`config.mk`:
```
export PLATFORM = ihp-sg13g2
export DESIGN_NAME = health_tracker_flat
export DESIGN_NICKNAME = d
export VERILOG_FILES = /design/src/rtl/health_tracker_if.sv /design/src/rtl/health_tracker.sv /design/src/flat_wrapper.sv
export SDC_FILE = /design/constraint.sdc
export NUM_CORES = 1
export LEC_CHECK = 0
export ABC_AREA = 1
export BUFFER_PORTS_ARGS = -buffer_cell sg13g2_buf_2
export CAP_MARGIN = 40
export CORE_UTILIZATION = 54
export CTS_BUF_LIST = sg13g2_buf_4 sg13g2_buf_8
export DETAILED_ROUTE_END_ITERATION = 16
export PLACE_DENSITY = 0.79
export SLEW_MARGIN = 10
export SYNTH_ARGS = -nofsm -noshare
export SYNTH_HDL_FRONTEND = slang
export SYNTH_SLANG_ARGS = --single-unit
```
`constraint.sdc`:
```
create_clock -name Clk -period 1.6 [get_ports Clk]
set_clock_uncertainty 0.1 [all_clocks]
set_input_delay 0 -clock Clk [delete_from_list [all_inputs] [get_ports Clk]]
set_output_delay 0 -clock Clk [all_outputs]
set_load 0.1 [all_outputs]
```
`src/rtl/health_tracker_if.sv`:
```
// Signal bundle between the stage/collision logic (master) and health_tracker (slave).
interface health_tracker_if #(
  parameter int HP_W = 7
) ();
  logic            start_l;
  logic            battle_l;
  logic            Player_Hit;
  logic [HP_W-1:0] Player_Dmg;
  logic            NPC_Hit;
  logic [HP_W-1:0] NPC_Dmg;
  logic [HP_W-1:0] Player_HP;
  logic [HP_W-1:0] NPC_HP;
  logic            Player_Dead;
  logic            NPC_Dead;

  modport master (
    output start_l, battle_l, Player_Hit, Player_Dmg, NPC_Hit, NPC_Dmg,
    input  Player_HP, NPC_HP, Player_Dead, NPC_Dead
  );

  modport slave (
    input  start_l, battle_l, Player_Hit, Player_Dmg, NPC_Hit, NPC_Dmg,
    output Player_HP, NPC_HP, Player_Dead, NPC_Dead
  );
endinterface

```
`src/rtl/health_tracker.sv`:
```
// Per-combatant HP tracker: applies hits with invulnerability windows during battle and
// holds a death flag for DEAD_HOLD frames so the stage controller can leave WIN/LOSE.
module health_tracker #(
  parameter int MAX_HP        = 100,
  parameter int HP_W          = 7,
  parameter int INVULN_FRAMES = 30,
  parameter int DEAD_HOLD     = 60
) (
  input  logic            Clk,
  input  logic            Reset,
  health_tracker_if.slave hif
);

  localparam int INV_W  = (INVULN_FRAMES > 0) ? $clog2(INVULN_FRAMES + 1) : 1;
  localparam int HOLD_W = $clog2(DEAD_HOLD + 1);

  localparam logic [HP_W-1:0]   HP_FULL   = HP_W'(MAX_HP);
  localparam logic [HP_W-1:0]   HP_ZERO   = {HP_W{1'b0}};
  localparam logic [INV_W-1:0]  INV_LOAD  = INV_W'(INVULN_FRAMES);
  localparam logic [INV_W-1:0]  INV_ZERO  = {INV_W{1'b0}};
  localparam logic [INV_W-1:0]  INV_ONE   = INV_W'(1'b1);
  localparam logic [HOLD_W-1:0] HOLD_LOAD = HOLD_W'(DEAD_HOLD);
  localparam logic [HOLD_W-1:0] HOLD_ZERO = {HOLD_W{1'b0}};
  localparam logic [HOLD_W-1:0] HOLD_ONE  = HOLD_W'(1'b1);

  typedef enum logic [1:0] {
    ST_IDLE   = 2'd0,
    ST_ACTIVE = 2'd1,
    ST_HOLD   = 2'd2,
    ST_DONE   = 2'd3
  } state_t;

  function automatic logic [HP_W-1:0] sat_sub(input logic [HP_W-1:0] hp,
                                               input logic [HP_W-1:0] dmg);
    if (dmg >= hp) return {HP_W{1'b0}};
    else           return hp - dmg;
  endfunction

  state_t            state_r, state_nxt_s;
  logic [HP_W-1:0]   player_hp_r, player_hp_nxt_s;
  logic [HP_W-1:0]   npc_hp_r, npc_hp_nxt_s;
  logic              player_dead_r, player_dead_nxt_s;
  logic              npc_dead_r, npc_dead_nxt_s;
  logic [INV_W-1:0]  player_inv_r, player_inv_nxt_s;
  logic [INV_W-1:0]  npc_inv_r, npc_inv_nxt_s;
  logic [HOLD_W-1:0] hold_r, hold_nxt_s;
  logic              player_apply_s, npc_apply_s;

  assign player_apply_s = hif.Player_Hit && (hif.Player_Dmg != HP_ZERO) && (player_inv_r == INV_ZERO);
  assign npc_apply_s    = hif.NPC_Hit && (hif.NPC_Dmg != HP_ZERO) && (npc_inv_r == INV_ZERO);

  // State and datapath registers with synchronous active-low reset.
  always_ff @(posedge Clk) begin
    if (!Reset) begin
      state_r       <= ST_IDLE;
      player_hp_r   <= HP_FULL;
      npc_hp_r      <= HP_FULL;
      player_dead_r <= 1'b0;
      npc_dead_r    <= 1'b0;
      player_inv_r  <= INV_ZERO;
      npc_inv_r     <= INV_ZERO;
      hold_r        <= HOLD_ZERO;
    end else begin
      state_r       <= state_nxt_s;
      player_hp_r   <= player_hp_nxt_s;
      npc_hp_r      <= npc_hp_nxt_s;
      player_dead_r <= player_dead_nxt_s;
      npc_dead_r    <= npc_dead_nxt_s;
      player_inv_r  <= player_inv_nxt_s;
      npc_inv_r     <= npc_inv_nxt_s;
      hold_r        <= hold_nxt_s;
    end
  end

  // Next-state selection; a death in ACTIVE outranks a battle_l drop.
  always_comb begin
    state_nxt_s = state_r;
    case (state_r)
      ST_IDLE: begin
        if (hif.battle_l) state_nxt_s = ST_ACTIVE;
        else              state_nxt_s = ST_IDLE;
      end
      ST_ACTIVE: begin
        if ((npc_hp_nxt_s == HP_ZERO) || (player_hp_nxt_s == HP_ZERO)) state_nxt_s = ST_HOLD;
        else if (!hif.battle_l)                                         state_nxt_s = ST_IDLE;
        else                                                            state_nxt_s = ST_ACTIVE;
      end
      ST_HOLD: begin
        if (hif.start_l)           state_nxt_s = ST_IDLE;
        else if (hold_r <= HOLD_ONE) state_nxt_s = ST_DONE;
        else                       state_nxt_s = ST_HOLD;
      end
      ST_DONE: begin
        if (hif.start_l) state_nxt_s = ST_IDLE;
        else             state_nxt_s = ST_DONE;
      end
      default: state_nxt_s = ST_IDLE;
    endcase
  end

  // Next values of HP, invulnerability, hold counter and death flags.
  always_comb begin
    player_hp_nxt_s   = player_hp_r;
    npc_hp_nxt_s      = npc_hp_r;
    player_dead_nxt_s = player_dead_r;
    npc_dead_nxt_s    = npc_dead_r;
    player_inv_nxt_s  = player_inv_r;
    npc_inv_nxt_s     = npc_inv_r;
    hold_nxt_s        = hold_r;
    case (state_r)
      ST_IDLE: begin
        player_dead_nxt_s = 1'b0;
        npc_dead_nxt_s    = 1'b0;
        if (hif.start_l) begin
          player_hp_nxt_s  = HP_FULL;
          npc_hp_nxt_s     = HP_FULL;
          player_inv_nxt_s = INV_ZERO;
          npc_inv_nxt_s    = INV_ZERO;
        end else begin
          player_hp_nxt_s  = player_hp_r;
        end
      end
      ST_ACTIVE: begin
        player_dead_nxt_s = 1'b0;
        npc_dead_nxt_s    = 1'b0;
        if (player_apply_s) begin
          player_hp_nxt_s  = sat_sub(player_hp_r, hif.Player_Dmg);
          player_inv_nxt_s = INV_LOAD;
        end else if (player_inv_r != INV_ZERO) begin
          player_inv_nxt_s = player_inv_r - INV_ONE;
        end else begin
          player_inv_nxt_s = INV_ZERO;
        end
        if (npc_apply_s) begin
          npc_hp_nxt_s  = sat_sub(npc_hp_r, hif.NPC_Dmg);
          npc_inv_nxt_s = INV_LOAD;
        end else if (npc_inv_r != INV_ZERO) begin
          npc_inv_nxt_s = npc_inv_r - INV_ONE;
        end else begin
          npc_inv_nxt_s = INV_ZERO;
        end
        // NPC death wins a simultaneous double knockout.
        if (npc_hp_nxt_s == HP_ZERO) begin
          npc_dead_nxt_s = 1'b1;
          hold_nxt_s     = HOLD_LOAD;
        end else if (player_hp_nxt_s == HP_ZERO) begin
          player_dead_nxt_s = 1'b1;
          hold_nxt_s        = HOLD_LOAD;
        end else begin
          hold_nxt_s = HOLD_ZERO;
        end
      end
      ST_HOLD: begin
        if (hif.start_l) begin
          player_dead_nxt_s = 1'b0;
          npc_dead_nxt_s    = 1'b0;
          player_hp_nxt_s   = HP_FULL;
          npc_hp_nxt_s      = HP_FULL;
          player_inv_nxt_s  = INV_ZERO;
          npc_inv_nxt_s     = INV_ZERO;
          hold_nxt_s        = HOLD_ZERO;
        end else if (hold_r <= HOLD_ONE) begin
          player_dead_nxt_s = 1'b0;
          npc_dead_nxt_s    = 1'b0;
          hold_nxt_s        = HOLD_ZERO;
        end else begin
          hold_nxt_s = hold_r - HOLD_ONE;
        end
      end
      ST_DONE: begin
        player_dead_nxt_s = 1'b0;
        npc_dead_nxt_s    = 1'b0;
        if (hif.start_l) begin
          player_hp_nxt_s  = HP_FULL;
          npc_hp_nxt_s     = HP_FULL;
          player_inv_nxt_s = INV_ZERO;
          npc_inv_nxt_s    = INV_ZERO;
        end else begin
          player_hp_nxt_s  = player_hp_r;
        end
      end
      default: begin
        player_hp_nxt_s   = HP_FULL;
        npc_hp_nxt_s      = HP_FULL;
        player_dead_nxt_s = 1'b0;
        npc_dead_nxt_s    = 1'b0;
        player_inv_nxt_s  = INV_ZERO;
        npc_inv_nxt_s     = INV_ZERO;
        hold_nxt_s        = HOLD_ZERO;
      end
    endcase
  end

  assign hif.Player_HP   = player_hp_r;
  assign hif.NPC_HP      = npc_hp_r;
  assign hif.Player_Dead = player_dead_r;
  assign hif.NPC_Dead    = npc_dead_r;

endmodule

```
`src/flat_wrapper.sv`:
```
// flat-port wrapper written by rule: the top's interface ports become plain ports
module health_tracker_flat 
#(
  parameter int MAX_HP        = 100,
  parameter int HP_W          = 7,
  parameter int INVULN_FRAMES = 30,
  parameter int DEAD_HOLD     = 60
)
  (Clk, Reset, hif_start_l, hif_battle_l, hif_Player_Hit, hif_Player_Dmg, hif_NPC_Hit, hif_NPC_Dmg, hif_Player_HP, hif_NPC_HP, hif_Player_Dead, hif_NPC_Dead);
  health_tracker_if #(.HP_W(HP_W)) hif_i ();
  input  logic Clk;
  input  logic Reset;
  input wire logic [$bits(hif_i.start_l)-1:0] hif_start_l;
  input wire logic [$bits(hif_i.battle_l)-1:0] hif_battle_l;
  input wire logic [$bits(hif_i.Player_Hit)-1:0] hif_Player_Hit;
  input wire logic [$bits(hif_i.Player_Dmg)-1:0] hif_Player_Dmg;
  input wire logic [$bits(hif_i.NPC_Hit)-1:0] hif_NPC_Hit;
  input wire logic [$bits(hif_i.NPC_Dmg)-1:0] hif_NPC_Dmg;
  output wire logic [$bits(hif_i.Player_HP)-1:0] hif_Player_HP;
  output wire logic [$bits(hif_i.NPC_HP)-1:0] hif_NPC_HP;
  output wire logic [$bits(hif_i.Player_Dead)-1:0] hif_Player_Dead;
  output wire logic [$bits(hif_i.NPC_Dead)-1:0] hif_NPC_Dead;
  assign hif_i.start_l = hif_start_l;
  assign hif_i.battle_l = hif_battle_l;
  assign hif_i.Player_Hit = hif_Player_Hit;
  assign hif_i.Player_Dmg = hif_Player_Dmg;
  assign hif_i.NPC_Hit = hif_NPC_Hit;
  assign hif_i.NPC_Dmg = hif_NPC_Dmg;
  assign hif_Player_HP = hif_i.Player_HP;
  assign hif_NPC_HP = hif_i.NPC_HP;
  assign hif_Player_Dead = hif_i.Player_Dead;
  assign hif_NPC_Dead = hif_i.NPC_Dead;
  health_tracker #(.MAX_HP(MAX_HP), .HP_W(HP_W), .INVULN_FRAMES(INVULN_FRAMES), .DEAD_HOLD(DEAD_HOLD)) u_core (.Clk(Clk), .Reset(Reset), .hif(hif_i));
endmodule
```
### Word level (Yosys, flattened, before mapping)

Cells that the tools add are included.

* add/sub/neg operators: 5
* order comparisons: 3
* equal/unequal tests: 5
* muxes and demuxes: 35
* reduce and logical (&&, ||, !) cells: 19

Operators with widths (number)
* 7-bit two-way mux: 8
* 7-bit logical NOT: 4
* 7-bit case mux with 2 select lines: 2
* 5-bit two-way mux: 5
* 6-bit two-way mux: 4
* 5-bit case mux with 2 select lines: 2
* 7-bit >= comparator: 2
* 7-bit nonzero test: 2
* 7-bit subtractor: 2
* 6-bit case mux with 2 select lines: 1
* 5-bit logical NOT: 2
* 5-bit nonzero test: 2
* 5-bit by 1-bit subtractor with 5-bit output, second input constant: 2
* 2-bit case mux with 4 select lines: 1
* 1-bit two-way mux: 7
* 6-bit by 1-bit less-or-equal comparator with 1-bit output, second input constant: 1
* 2-bit two-way mux: 3
* 1-bit case mux with 3 select lines: 2
* 6-bit by 1-bit subtractor with 6-bit output, second input constant: 1
* 2-bit == test, second input constant: 2
* 1-bit logical AND: 4
* 3-bit by 2-bit inequality test with 1-bit output, second input constant: 1
* 3-bit OR reduction: 1
* 2-bit by 1-bit == test with 1-bit output, second input constant: 1
* other kinds (5): 5

* register bits after elaboration: 34
* bits of input ports: 20
* output and inout bits: 16
* logic and storage cells: 75

### Depth between registers and ports, before layout

Gate-level depths: netlist (run 1).

* word-level depth: 10
* depth in mapped cells: 19
* gate-level depth less buffers: 19

### Worst setup path after synthesis (run 1)

Ideal clock, no wire load.

* kind: register to register
* start point: reg u_core.player_hp_r[0], in the netlist u_core.hif.Player_HP[0]
* end point: reg u_core.state_r[0]
* library setup time: 0.123 ns
* arrival: 1.680 ns
* data required time: 1.377 ns
* slack: -0.303 ns
* cell stages (with the launch flop): 18
* buffers on the path: 0
* clock period less this slack: 1.903 ns
* cells stage by stage: dfrbpq_1 > nor2_1 > o21ai_1 > nand2_1 > nand2_1 > nand2_1 > nand2_1 > nand2_1 > nand2_1 > nand2_1 > a21oi_2 > nand2_1 > nand2_1 > a21oi_1 > nor2b_1 > nand2_1 > nand3_1 > a21oi_1

* word-level cells in the longest chain between the ends: 9
* elaborated cells on any way between the ends: 11
* those cells by class: add/sub (1); order compare (1); mux (7); reduce/logical (2)

Ends and longest elaborated chain
* start, declared: line health_tracker.sv:40 `logic [HP_W-1:0] player_hp_r, player_hp_nxt_s;`
* start signal, assigned: line health_tracker.sv:65 `player_hp_r <= player_hp_nxt_s;`
* 7-bit subtractor / 7-bit >= comparator (equally long branches): line health_tracker.sv:36, health_tracker.sv:35
* 7-bit two-way mux: line health_tracker.sv:35 `if (dmg >= hp) return {HP_W{1'b0}};`
* 7-bit two-way mux: line health_tracker.sv:126 `if (player_apply_s) begin`
* 7-bit two-way mux: line health_tracker.sv:110 `case (state_r)`
* 7-bit case mux with 2 select lines (*): line health_tracker.sv:110
* 7-bit logical NOT (*): line health_tracker.sv:84 `if ((npc_hp_nxt_s == HP_ZERO) || (player_hp_nxt_s == HP_ZERO)) state_nxt_s = ST_HOLD;`
* 1-bit logical OR (*): line health_tracker.sv:84
* 2-bit two-way mux (*): line health_tracker.sv:84
* 2-bit case mux with 4 select lines (*): line health_tracker.sv:78 `case (state_r)`
* end signal, assigned: line health_tracker.sv:64 `state_r <= state_nxt_s;`
* end, declared: line health_tracker.sv:39 `state_t state_r, state_nxt_s;`

Every way passes the cells marked *; elsewhere a longest branch is shown, timed or not. The select of a mux whose other input is x is not followed.
A chain may end at the register's enable or synchronous reset.

### Worst setup path after layout (run 1)

* start point: reg u_core.npc_inv_r[1]
* end point: reg u_core.npc_inv_r[4]

* word-level cells in the longest chain between the ends: 4
* elaborated cells on any way between the ends: 7
* those cells by class: add/sub (1); mux (3); reduce/logical (3)

Ends and longest elaborated chain
* start, declared: line health_tracker.sv:45 `logic [INV_W-1:0] npc_inv_r, npc_inv_nxt_s;`
* start signal, assigned: line health_tracker.sv:70 `npc_inv_r <= npc_inv_nxt_s;`
* 5-bit by 1-bit subtractor with 5-bit output (tied with other cells): line health_tracker.sv:138 `npc_inv_nxt_s = npc_inv_r - INV_ONE;`
* 5-bit two-way mux / 1-bit logical AND (equally long branches): line health_tracker.sv:137, health_tracker.sv:50
* 5-bit two-way mux (*): line health_tracker.sv:134 `if (npc_apply_s) begin`
* 5-bit case mux with 2 select lines (*): line health_tracker.sv:110

Every way passes the cells marked *; elsewhere a longest branch is shown, timed or not.

==> impl_summary.txt, run 1 <==
----------------------------------------------------
[Cells and area]
  Non-Filler Cell Area, Final ... 6800 µm²
  Final Net Count ... 636
  Synthesis-to-finish area growth ... 47.1%
  Number of diodes added for antenna fixing ... 0
  Flip-flop and latch area ... 1690 µm²
  Count of filler cells inserted in the layout ... 328
  Multi-input combinational cell area ... 2820 µm²
  Fraction of final layout cells with drive strength greater than 1 ... 26.2%
  Count of non-filler cells in the finished layout ... 621

[Synthesis]
  Sequential fraction of the synthesis area ... 36.0%
  Complex-gate fraction of the synthesized area ... 11.4%
  Yosys Warn Count ... 1
  Library cell occupying the most area in the post-synthesis netlist ... dfrbpq_1
  Mean instance size in the synthesized netlist ... 12.1 µm²
  Synthesized netlist cell count ... 381
  Most numerous cell types in the synthesized netlist ... nand2_1, nor2_1, inv_1
  Post-Syn Area ... around 4600 µm²
  Main combinational cell family by area after synthesis ... simple AND/OR/NAND/NOR gates
  Simple-gate share of the synthesized area ... 38.1%
  Parity-gate share of the synthesized area counting xor and xnor cells ... 6.28%
  Most common cell in the synthesized netlist ... nand2_1
  Number of register bits inferred by synthesis ... 34
  Mux cell area share after synthesis ... 0%
  Area fraction of the dominant cell type after synthesis ... 36.0%
  Top cells by area, synth ... dfrbpq_1, nand2_1, nor2_1, a21oi_1, inv_1
  Post-synth top flop ... dfrbpq_1
  Unique cell type count in the Yosys netlist ... 30

[Floorplanning]
  Die H ... 128 µm
  Effective utilization at floorplan ... 55.3%
  Die area ... 16300 µm²
  Tap cells ... 0
  Floorplan row count ... 24
  Top Ports ... 36
  Die W ... 128 µm
  Core footprint ... 8360 µm²

[Clock tree]
  Number of clock sinks ... 34
  Clock insertion delay at the later pin of the skew report ... around 0.23 ns
  Number of H-tree branching levels ... 3
  Total CTS buffers ... 9
  CTS tree ... built
  Largest buffer count on any clock path ... 2
  Root Buffer ... buf_4
  Clock Pin Slew Worst Setup and Hold Paths ... 0.04 ns

[Global route]
  All-Layer GR Usage ... 9.96%
  Largest net degree at the start of global routing ... 9
  Global-route wire length before repair ... 18.4 mm
  Number of antenna violations at the first check in global routing ... 0
  Vias in the first global route ... ~3.1k
  GR Overflow Total ... 0

[Setup path]
  Cells traversed along the worst timing path ... nor2_2 > nand2_2 > nor2_2 > buf_2 > buf_2 > buf_1 > buf_1 > buf_1 > buf_1 > buf_1 > buf_2 > buf_1 > buf_1 > buf_1 > buf_1 > buf_1 > nor2_1 > o21ai_1 > a21oi_1
  Critical R2R Launch ... u_core.npc_inv_r[1]
  Max stage delay on crit path ... 0.20 ns
  Critical Path Source Type ... flip-flop
  CP most frequent cell ... buf_1
  Required time worst endpoint ... 1.60 ns
  Worst Path Class, Setup ... flip-flop to flip-flop
  Crit end category ... flip-flop
  Largest fanout on the critical path ... 2
  Data arrival time at the worst-slack endpoint ... around 1.9 ns
  Startpoint of the most critical setup path ... u_core.npc_inv_r[1]
  Slowest cell on the critical path ... dfrbpq_1

[Timing]
  Max-slew violation count ... 0
  Worst Slack Setup Final ... -0.255 ns
  Final hold slack ... 0.152 ns
  Slew at the pin closest to its max-slew limit ... 0.293 ns
  Share of the clock period used by the worst path ... 116%
  Minimum period implied by the final worst setup slack ... 1.85 ns
  Fmax ... 0.539 GHz
  Setup repair after global routing missed its margin ... true
  Worst slew margin relative to its limit ... about nine tenths
  Number of endpoints with negative hold slack in the final report ... 0
  Number of max-fanout violations in the final report ... 0
  Setup-violating endpoint count in the final report ... 14

[Run status]
  Failing checks ... setup timing
  Status ... finished, violations left

[Detailed routing]
  Antenna violation net count after detailed routing ... 0
  Drt first pass iters ... 5
  Drt initial violations ... 310
  Vias per std cell ... 5.45
  Routed wirelength normalized by instance count ... 20.2 µm
  Drt drc ... 0
  Post-Route WL ... 12.6 mm
  Total via count after detailed routing ... 3387

[Pwr]
  Power per unit of standard cell area ... about 350 nW/µm²
  Overall power ... 0.00238 W
  Internal power summed over all cells ... around 0.0017 W
  Leakage ... approximately 150 nW
  Sequential power share ... roughly half
  Net switching power ... approximately 0.00066 W
  Switching power as a share of total power ... 27.9%
  Peak supply drop ... 7730 µV
  Combinational cell fraction of total power ... 31.0%
  Clock share of power ... 18.4%

[Placement]
  Port-buffer cells ... 35
  Placement Setup Slack ... -0.158 ns
  Cell area after placement ... 5850 µm²
  Total placed cells including tap cells ... roughly 530
  Final weighted congestion in routability-driven placement ... 0.456
  Detail Placement HPWL ... 8.12 mm

[Min path]
  Min-delay worst type ... input pin to flip-flop
  Worst Hold Launch ... hif_NPC_Dmg[6]

[Flow run]
  Max capacitance violation total ... 0

----------------------------------------------------
==> area by class of cell <==
cell class	instances	area share, %
clock buffer	9	1.92
clock inverter	7	0.560
inverter	51	4.51
multi-input combinational	288	41.4
sequential	34	24.8
tie	34	3.63
timing repair buffer	198	23.2
==> final timing paths <==
| path | to | slack (ns) | cells after the start |
|---|---|---|---|
| min reg2reg | u_core.hif.NPC_Dead | 0.23 | 2 |
| min | u_core.hif.NPC_HP[6] | 0.15 | 7 |
| max reg2reg | u_core.npc_inv_r[4] | -0.25 | 19 |
| max | u_core.npc_inv_r[4] | -0.25 | 19 |
==> flip-flops by register name (all words and copies together), names as in the netlist <==
name and count:
u_core.state_r 2, u_core.npc_inv_r 5, u_core.hif.NPC_Dead 1, u_core.hif.Player_HP 7
u_core.hif.Player_Dead 1, u_core.player_inv_r 5, u_core.hold_r 6, u_core.hif.NPC_HP 7
==> per-stage QoR <==
stage          setup TNS (ns)  util [%]
2_1_floorplan          -0.624         -
3_5_place_dp           -0.993      69.9
6_report                -2.27      81.4
5_1_grt                 -4.40      81.4
4_1_cts                -0.465      78.4
3_3_place_gp           -0.446      69.9
==> kinds of logic after synthesis <==
family,count (synthesis)
DFF,34
buffers and inverters,58
xor gates and xnor gates,20
other,1
AOI/OAI and AO/OA,54
and+or+nand+nor,214
==> metal layers <==
metal	vias to the layer above	wire length, µm	part of all wire [%]	global-route usage (%)
Metal1	1678	-	-	-
Metal2	1473	6470	52	27.2
Metal3	229	4510	36	13.7
Metal4	7	1500	12	0.618
Metal5	-	66	0.53	0
==> cells in the final DEF, fill, tap and decap left out, types with 8 or more instances in the layout <==
cell	n
buf_1	142
nand2_1	63
buf_2	52
inv_1	48
nand2_2	39
nor2_1	38
tiehi	34
dfrbpq_1	21
nor2_2	19
nand3_1	19
a21oi_1	18
o21ai_1	17
xnor2_1	13
dfrbpq_2	13
a21oi_2	10
buf_4	9
nand2b_1	8
==> critical path, delay by kind of cell (launching register included) <==
kind / cells / cell delay, ns
AOI/OAI and AO/OA: 2 / 0.23
buffers and inverters: 13 / 0.90
DFF: 1 / 0.20
and+or+nand+nor: 4 / 0.30
==> power by group through the flow <==
stage          clock, W  sequential, W  combinational [W]
2_1_floorplan         0        0.00126           0.000295
3_3_place_gp          0        0.00121           0.000506
3_5_place_dp          0        0.00122           0.000522
4_1_cts        0.000444        0.00120           0.000634
5_1_grt        0.000486        0.00121           0.000806
6_report       0.000438        0.00120           0.000740
==> timing repair <==
item                       in CTS  in global routing
hold buffers                    3                  0
setup endpoints to repair       8                 20
setup buffers                  57                 17
pin swaps                      17                 25
hold endpoints to repair        6                  0
cloned                          0                  0
gates resized for setup        22                 40
Power figures use the tool's default switching activity.
==> run 2: changes to the inputs <==
--- a/config.mk
+++ b/config.mk
@@ -6,13 +6,16 @@
 export NUM_CORES = 1
 export LEC_CHECK = 0
 export ABC_AREA = 1
-export BUFFER_PORTS_ARGS = -buffer_cell sg13g2_buf_2
+export BUFFER_PORTS_ARGS = -buffer_cell sg13g2_buf_4
 export CAP_MARGIN = 40
-export CORE_UTILIZATION = 54
+export CELL_PAD_IN_SITES_DETAIL_PLACEMENT = 0
+export CELL_PAD_IN_SITES_GLOBAL_PLACEMENT = 1
+export CORE_UTILIZATION = 41
 export CTS_BUF_LIST = sg13g2_buf_4 sg13g2_buf_8
 export DETAILED_ROUTE_END_ITERATION = 16
-export PLACE_DENSITY = 0.79
+export PLACE_DENSITY_LB_ADDON = 0.1
 export SLEW_MARGIN = 10
 export SYNTH_ARGS = -nofsm -noshare
 export SYNTH_HDL_FRONTEND = slang
 export SYNTH_SLANG_ARGS = --single-unit
+export TNS_END_PERCENT = 20
==> impl_summary.txt, run 2 (synthesized netlist as in run 1, its figures left out) <==
----------------------------------------------------
[Cells and area]
  Most used cells in the layout excluding fill and tap cells ... buf_1, nand2_1, inv_1 (was buf_1, nand2_1, buf_2)
  Final Net Count ... 593 (was 636)
  Most common cell after layout, fill and taps aside ... buf_1 (unchanged)
  Synthesis-to-finish area growth ... 40.8% (was 47.1%)
  Fraction of final layout cells with drive strength greater than 1 ... 19.2% (was 26.2%)
  Count of filler cells inserted in the layout ... 639 (was 328)
  Number of diodes added for antenna fixing ... 0 (unchanged)

[Global route]
  All-Layer GR Usage ... 7.24% (was 9.96%)
  Largest net degree at the start of global routing ... 9 (unchanged)
  Global-route wire length before repair ... 16.6 mm (was 18.4 mm)
  Number of antenna violations at the first check in global routing ... 0 (unchanged)
  Vias in the first global route ... 2992 (was 3102)
  GR Overflow Total ... 0 (unchanged)

[Setup path]
  Reg2reg path depth ... 16 (was 19)
  Critical R2R Launch ... u_core.hif.NPC_HP[0] (was u_core.npc_inv_r[1])
  Largest fanout on the critical path ... 3 (was 2)
  Cells traversed along the worst timing path ... nor2_2 > o21ai_1 > buf_1 > buf_1 > buf_1 > buf_1 > buf_1 > xor2_1 > nand3_1 > and2_1 > nand4_1 > buf_2 > buf_1 > buf_1 > nand2_1 > a21oi_2 (was nor2_2 > nand2_2 > nor2_2 > buf_2 > buf_2 > buf_1 > buf_1 > buf_1 > buf_1 > buf_1 > buf_2 > buf_1 > buf_1 > buf_1 > buf_1 > buf_1 > nor2_1 > o21ai_1 > a21oi_1)
  Max stage delay on crit path ... 0.20 ns (about the same)
  Critical Path Source Type ... flip-flop (unchanged)
  Crit end category ... flip-flop (unchanged)
  Delay-heaviest family, CP ... buffers and inverters (unchanged)
  Data arrival time at the worst-slack endpoint ... 1.73 ns (was 1.86 ns)
  Startpoint of the most critical setup path ... u_core.hif.NPC_HP[0] (was u_core.npc_inv_r[1])
  End of the worst register-to-register path ... u_core.hif.Player_Dead (was u_core.npc_inv_r[4])
  CP most frequent cell ... buf_1 (unchanged)
  Flop2flop setup slack ... -0.13 ns (was -0.25 ns)
  Required time worst endpoint ... 1.60 ns (about the same)
  Slowest cell on the critical path ... dfrbpq_2 (was dfrbpq_1)
  Worst Path Class, Setup ... flip-flop to flip-flop (unchanged)
  Number of buffers and inverters on the critical path ... 8 (was 13)

[Detailed routing]
  Drt drc ... 0 (unchanged)
  Vias per std cell ... 5.03 (was 5.45)
  Wire length on Metal4 ... 159 µm (was 1.50 mm)
  Drt first pass iters ... 4 (was 5)
  Routed wirelength normalized by instance count ... 17.2 µm (was 20.2 µm)
  Drt initial violations ... 162 (was 310)
  Post-Route WL ... 9.95 mm (was 12.6 mm)
  Routed Metal2 length ... 5.19 mm (was 6.47 mm)
  Total via count after detailed routing ... 2910 (was 3387)
  Antenna violation net count after detailed routing ... 0 (unchanged)
  DR WL Metal3 ... 4.60 mm (was 4.51 mm)

[Floorplanning]
  Floorplan row count ... 27 (was 24)
  Die area ... 19900 µm² (was 16300 µm²)
  Tap cells ... 0 (unchanged)
  Effective utilization at floorplan ... 42.9% (was 55.3%)
  Core footprint ... 10800 µm² (was 8360 µm²)
  Die W ... 141 µm (was 128 µm)
  Top Ports ... 36 (unchanged)
  Die H ... 141 µm (was 128 µm)

[Run status]
  Status ... finished, violations left (unchanged)
  Failing checks ... setup timing (unchanged)

[Timing]
  Number of endpoints with negative hold slack in the final report ... 0 (unchanged)
  Worst slew margin relative to its limit ... 89.5% (was 88.3%)
  Share of the clock period used by the worst path ... 108% (was 116%)
  Worst Slack Setup Final ... -0.135 ns (was -0.255 ns)
  Setup repair after global routing missed its margin ... true (unchanged)
  Fmax ... 0.577 GHz (was 0.539 GHz)
  Setup-violating endpoint count in the final report ... 8 (was 14)
  Slew at the pin closest to its max-slew limit ... 0.264 ns (was 0.293 ns)
  Minimum period implied by the final worst setup slack ... 1.73 ns (was 1.85 ns)
  Max-slew violation count ... 0 (unchanged)
  Number of max-fanout violations in the final report ... 0 (unchanged)

[Clock tree]
  Root Buffer ... buf_4 (unchanged)
  Number of clock sinks ... 34 (unchanged)
  Largest buffer count on any clock path ... 2 (unchanged)
  CTS tree ... built (unchanged)
  Total CTS buffers ... 9 (unchanged)
  Number of H-tree branching levels ... 3 (unchanged)
  Clock Pin Slew Worst Setup and Hold Paths ... 0.04 ns (about the same)
  Clock insertion delay at the later pin of the skew report ... 0.23 ns (about the same)

[Flow run]
  Max capacitance violation total ... 0 (unchanged)

[Min path]
  End point of the most critical hold path ... u_core.hif.Player_Dead (was u_core.hif.NPC_HP[6])
  Worst Hold Launch ... Reset (was hif_NPC_Dmg[6])
  Min-delay worst type ... input pin to flip-flop (unchanged)
  Number of cells on the worst hold path ... 4 (was 7)

[Pwr]
  Leakage ... 292 nW (was 147 nW)
  Overall power ... 0.00222 W (was 0.00238 W)
  Peak supply drop ... 4920 µV (was 7730 µV)
  Power per unit of standard cell area ... 341 nW/µm² (was 350 nW/µm²)

[Placement]
  Detail Placement HPWL ... 8.10 mm (was 8.12 mm)
  Placement Setup Slack ... -0.157 ns (was -0.158 ns)
  Final weighted congestion in routability-driven placement ... 0.466 (was 0.456)
  Port-buffer cells ... 35 (unchanged)

----------------------------------------------------
[run 2: worst register-to-register path, stage by stage (launching register included)]
cell and delay (ns):
dfrbpq_2 0.20, nor2_2 0.04, o21ai_1 0.13, buf_1 0.09, buf_1 0.06, buf_1 0.07
buf_1 0.07, buf_1 0.07, xor2_1 0.13, nand3_1 0.15, and2_1 0.10, nand4_1 0.05
buf_2 0.09, buf_1 0.07, buf_1 0.07, nand2_1 0.07, a21oi_2 0.07
[run 2: per-stage QoR]
stage	std cells	util (%)	hold WS (ns)	TNS, ns	instance area [µm²]
2_1_floorplan	414	-	0.0589	-0.711	4920
4_1_cts	576	60.1	0.0329	-0.581	6470
5_1_grt	578	60.4	0.0352	-2.34	6510
3_3_place_gp	547	56.9	0.0964	-0.827	6130
6_report	578	60.4	0.0336	-0.838	6510
3_5_place_dp	547	56.9	0.0935	-0.961	6130
[run 2: final cells by class]
class,count,area [µm²],area share (%)
multi-input cells,288,2660,40.9
inverters,51,303,4.65
clock inverters,7,38.1,0.585
clock buffers,9,131,2.01
repair buffers,155,1440,22.1
tie cells,34,247,3.79
flip-flops and latches,34,1690,25.9
[run 2: how the worst max path moves through the flow]
stage,to,slack [ns],cells past startpoint
after floorplan,u_core.hold_r[5],-0.10,16
after global placement,u_core.hold_r[5],-0.15,15
after detailed placement,u_core.hold_r[5],-0.16,17
after CTS,u_core.hif.Player_Dead,-0.09,17
after global routing,u_core.hif.Player_Dead,-0.27,16
final,u_core.hif.Player_Dead,-0.13,16
[run 2: power by group]
group	internal, W	total, W	switching (W)
logic	0.000246	0.000580	0.000334
registers	0.00118	0.00120	0.0000190
clock network	0.000219	0.000440	0.000221
total	0.00165	0.00222	0.000574
[run 2: metal layers]
metal   vias up  global-route usage [%]  part of all wire (%)
Metal1     1595                       -                     -
Metal2     1282                    17.8                    52
Metal3       33                    11.8                    46
Metal4        0                       0                   1.6
Metal5        -                       0                     0
[run 2: timing repair]
action | CTS | global route
setup endpoints to repair | 8 | 14
hold buffers | 4 | 0
cloned | 0 | 0
endpoints found under the hold margin | 6 | 0
setup buffers | 9 | 2
resized for setup | 8 | 6
pin swaps | 10 | 9
==> run 3: changes to the inputs <==
--- a/config.mk
+++ b/config.mk
@@ -5,12 +5,11 @@
 export SDC_FILE = /design/constraint.sdc
 export NUM_CORES = 1
 export LEC_CHECK = 0
-export ABC_AREA = 1
 export BUFFER_PORTS_ARGS = -buffer_cell sg13g2_buf_4
 export CAP_MARGIN = 40
 export CELL_PAD_IN_SITES_DETAIL_PLACEMENT = 0
 export CELL_PAD_IN_SITES_GLOBAL_PLACEMENT = 1
-export CORE_UTILIZATION = 41
+export CORE_UTILIZATION = 43
 export CTS_BUF_LIST = sg13g2_buf_4 sg13g2_buf_8
 export DETAILED_ROUTE_END_ITERATION = 16
 export PLACE_DENSITY_LB_ADDON = 0.1
==> impl_summary.txt, run 3 <==
----------------------------------------------------
[Detailed routing]
  Routed wirelength normalized by instance count ... 21.5 µm (was 17.2 µm)
  Total via count after detailed routing ... 3589 (was 2910)
  Drt drc ... 0 (unchanged)
  Vias per std cell ... 5.79 (was 5.03)
  Antenna violation net count after detailed routing ... 0 (unchanged)
  Drt initial violations ... 234 (was 162)
  Drt first pass iters ... 5 (was 4)
  Post-Route WL ... 13.4 mm (was 9.95 mm)

[Flow run]
  Max capacitance violation total ... 0 (unchanged)

[Run status]
  Status ... finished, violations left (unchanged)
  Failing checks ... setup timing (unchanged)

[Setup path]
  Required time worst endpoint ... 1.60 ns (about the same)
  Max stage delay on crit path ... 0.20 ns (about the same)
  Startpoint of the most critical setup path ... u_core.hif.Player_HP[0] (was u_core.hif.NPC_HP[0])
  Worst Path Class, Setup ... flip-flop to flip-flop (unchanged)
  End of the worst register-to-register path ... u_core.state_r[0] (was u_core.hif.Player_Dead)
  Reg2reg path depth ... 11 (was 16)
  Data arrival time at the worst-slack endpoint ... 1.76 ns (was 1.73 ns)
  Largest fanout on the critical path ... 5 (was 3)
  Critical Path Source Type ... flip-flop (unchanged)
  Crit end category ... flip-flop (unchanged)
  Cells traversed along the worst timing path ... nor2b_2 > buf_1 > nor4_2 > nand4_1 > nand4_1 > buf_2 > a21oi_2 > a22oi_1 > and3_2 > and4_1 > a221oi_1 (was nor2_2 > o21ai_1 > buf_1 > buf_1 > buf_1 > buf_1 > buf_1 > xor2_1 > nand3_1 > and2_1 > nand4_1 > buf_2 > buf_1 > buf_1 > nand2_1 > a21oi_2)
  CP most frequent cell ... nand4_1 (was buf_1)
  Critical R2R Launch ... u_core.hif.Player_HP[0] (was u_core.hif.NPC_HP[0])
  Slowest cell on the critical path ... dfrbpq_2 (unchanged)
  Flop2flop setup slack ... -0.16 ns (was -0.13 ns)
  Capturing instance or port of the critical path ... u_core.state_r[0] (was u_core.hif.Player_Dead)

[Synthesis]
  Unique cell type count in the Yosys netlist ... 36 (was 30)
  Most common cell in the synthesized netlist ... o21ai_1 (was nand2_1)
  Library cell occupying the most area in the post-synthesis netlist ... dfrbpq_1 (unchanged)
  Synthesized netlist cell count ... 430 (was 381)
  Post-synth top flop ... dfrbpq_1 (unchanged)
  Number of register bits inferred by synthesis ... 34 (unchanged)
  Mean instance size in the synthesized netlist ... 12.8 µm² (was 12.1 µm²)
  Sequential fraction of the synthesis area ... 30.3% (was 36.0%)
  Most numerous cell types in the synthesized netlist ... o21ai_1, nor2_1, nand2_1 (was nand2_1, nor2_1, inv_1)
  Yosys Warn Count ... 1 (unchanged)
  Area fraction of the dominant cell type after synthesis ... 30.3% (was 36.0%)
  Post-Syn Area ... 5490 µm² (was 4620 µm²)
  Top cells by area, synth ... dfrbpq_1, o21ai_1, nor2_1, nand2_1, a221oi_1 (was dfrbpq_1, nand2_1, nor2_1, a21oi_1, inv_1)

[Floorplanning]
  Top Ports ... 36 (unchanged)
  Effective utilization at floorplan ... 44.6% (was 42.9%)
  Floorplan row count ... 29 (was 27)
  Tap cells ... 0 (unchanged)
  Die W ... 148 µm (was 141 µm)
  Die area ... 21900 µm² (was 19900 µm²)
  Die H ... 148 µm (was 141 µm)
  Core footprint ... 12300 µm² (was 10800 µm²)

[Timing]
  Minimum period implied by the final worst setup slack ... 1.76 ns (was 1.73 ns)
  Fmax ... 0.570 GHz (was 0.577 GHz)
  Slew at the pin closest to its max-slew limit ... 0.295 ns (was 0.264 ns)
  Max-slew violation count ... 0 (unchanged)
  Number of endpoints with negative hold slack in the final report ... 0 (unchanged)
  Aggregate negative setup slack ... -0.801 ns (was -0.838 ns)
  Worst slew margin relative to its limit ... 88.3% (was 89.5%)
  Number of max-fanout violations in the final report ... 0 (unchanged)
  Share of the clock period used by the worst path ... 110% (was 108%)
  Setup-violating endpoint count in the final report ... 9 (was 8)
  Worst Slack Setup Final ... -0.155 ns (was -0.135 ns)
  Setup repair after global routing missed its margin ... true (unchanged)

[Placement]
  Final weighted congestion in routability-driven placement ... 0.504 (was 0.466)
  Detail Placement HPWL ... 10.8 mm (was 8.10 mm)
  Total placed cells including tap cells ... 594 (was 547)
  Cell area after placement ... 6940 µm² (was 6130 µm²)
  Port-buffer cells ... 35 (unchanged)

[Pwr]
  Leakage ... 342 nW (was 292 nW)
  Clock share of power ... 18.7% (was 19.8%)
  Peak supply drop ... 5770 µV (was 4920 µV)
  Sequential power share ... 51.6% (was 54.1%)
  Internal power summed over all cells ... 0.00173 W (was 0.00165 W)
  Switching power as a share of total power ... 27.9% (was 25.8%)
  Net switching power ... 0.000672 W (was 0.000574 W)
  Power per unit of standard cell area ... 331 nW/µm² (was 341 nW/µm²)
  Combinational cell fraction of total power ... 29.7% (was 26.1%)

[Clock tree]
  Clock insertion delay at the later pin of the skew report ... 0.23 ns (about the same)
  Root Buffer ... buf_4 (unchanged)
  Largest buffer count on any clock path ... 2 (unchanged)
  Number of H-tree branching levels ... 3 (unchanged)
  Clock Pin Slew Worst Setup and Hold Paths ... 0.04 ns (about the same)
  CTS tree ... built (unchanged)
  Number of clock sinks ... 34 (unchanged)
  Total CTS buffers ... 9 (unchanged)

[Global route]
  GR Overflow Total ... 0 (unchanged)
  Number of antenna violations at the first check in global routing ... 0 (unchanged)
  Vias in the first global route ... 3440 (was 2992)
  All-Layer GR Usage ... 8.41% (was 7.24%)
  Global-route wire length before repair ... 21.1 mm (was 16.6 mm)
  Largest net degree at the start of global routing ... 9 (unchanged)

[Cells and area]
  Non-Filler Cell Area, Final ... 7270 µm² (was 6510 µm²)
  Fraction of final layout cells with drive strength greater than 1 ... 14.5% (was 19.2%)
  Synthesis-to-finish area growth ... 32.5% (was 40.8%)
  Number of diodes added for antenna fixing ... 0 (unchanged)
  Most common cell after layout, fill and taps aside ... buf_1 (unchanged)
  Count of non-filler cells in the finished layout ... 620 (was 578)
  Most used cells in the layout excluding fill and tap cells ... buf_1, o21ai_1, buf_4 (was buf_1, nand2_1, inv_1)
  Layout Utilization ... 59.1% (was 60.4%)
  Final Net Count ... 635 (was 593)
  Count of filler cells inserted in the layout ... 745 (was 639)

[Min path]
  Min-delay worst type ... input pin to flip-flop (unchanged)

----------------------------------------------------
==> run 3: cell count changes in the layout (fill, tap and decap cells not counted), moves of 9 or more <==
cell / before / now
nand2_1: 82 / 36
o21ai_1: 17 / 49
inv_1: 50 / 23
nand2_2: 20 / 2
nand2b_1: 8 / 23
a221oi_1: 4 / 17
nor2b_1: 8 / 21
nor3_1: 3 / 16
a21o_1: 1 / 12
buf_1: 110 / 121
nor2_2: 10 / 1
==> run 3: timing repair <==
item / in CTS / in global routing
setup endpoints to repair: 10 / 17
pin swaps: 10 / 13
hold buffers: 3 / 0
hold endpoints to repair: 16 / 0
setup buffers: 7 / 3
gates resized for setup: 4 / 11
==> run 3: kinds of logic (layout without fill, tap and decap cells) <==
| group | count (synthesis) | after routing | synth area share [%] |
|---|---|---|---|
| and+or+nand+nor | 210 | 210 | 35.3 |
| AOI/OAI and AO/OA | 116 | 116 | 22.2 |
| buffers and inverters | 49 | 206 | 6.71 |
| DFF | 34 | 34 | 30.3 |
| xor gates and xnor gates | 19 | 19 | 5.02 |
| other | 1 | 34 | 0.132 |
| muxes | 1 | 1 | 0.330 |
==> run 3: worst min path at each step <==
stage	startpoint	endpoint	slack [ns]	depth (start not counted)
after detailed placement	Reset	u_core.hif.NPC_HP[5]	0.07	2
final	hif_NPC_Dmg[3]	u_core.hif.NPC_HP[3]	0.03	6
after CTS	hif_NPC_Dmg[6]	u_core.hif.NPC_HP[6]	0.03	4
after floorplan	hif_battle_l	u_core.state_r[0]	0.08	3
after global placement	Reset	u_core.hif.NPC_HP[5]	0.07	2
after global routing	hif_NPC_Dmg[3]	u_core.hif.NPC_HP[3]	0.01	6
==> run 3: metal layers <==
layer	wire length [µm]	vias to the layer above	global-route usage [%]
Metal5	0	-	0
Metal1	-	1895	-
Metal3	5330	124	12.0
Metal4	558	0	0
Metal2	7460	1570	23.0
==> run 3: cell type report <==
class	instances	area [µm²]	share of cell area, %
sequential	34	1690	23.2
clock buffer	9	131	1.80
tie	34	247	3.39
timing repair buffer	172	1550	21.4
clock inverter	7	38.1	0.524
inverter	18	105	1.45
multi-input combinational	346	3510	48.3
==> run 3: worst max-delay path: cells and delay by family (launching register included) <==
family / cells / cell delay [ns]
DFF: 1 / 0.20
AOI/OAI and AO/OA: 3 / 0.32
buffers and inverters: 2 / 0.19
and+or+nand+nor: 6 / 0.82
==> run 3: per-stage QoR <==
step                      total power, W  setup WS, ns  hold WS [ns]
after floorplan                  0.00171        -0.262        0.0788
after global placement           0.00193        -0.122        0.0677
after detailed placement         0.00194        -0.167        0.0693
after CTS                        0.00241        -0.124        0.0262
after global routing             0.00254        -0.320        0.0105
final                            0.00241        -0.155        0.0334
==> run 3: power by group through the flow <==
stage / Clock (W) / Combinational [W] / Sequential, W
2_1_floorplan: 0 / 0.000411 / 0.00130
3_3_place_gp: 0 / 0.000678 / 0.00126
3_5_place_dp: 0 / 0.000687 / 0.00126
4_1_cts: 0.000466 / 0.000703 / 0.00124
5_1_grt: 0.000507 / 0.000787 / 0.00125
6_report: 0.000450 / 0.000714 / 0.00124
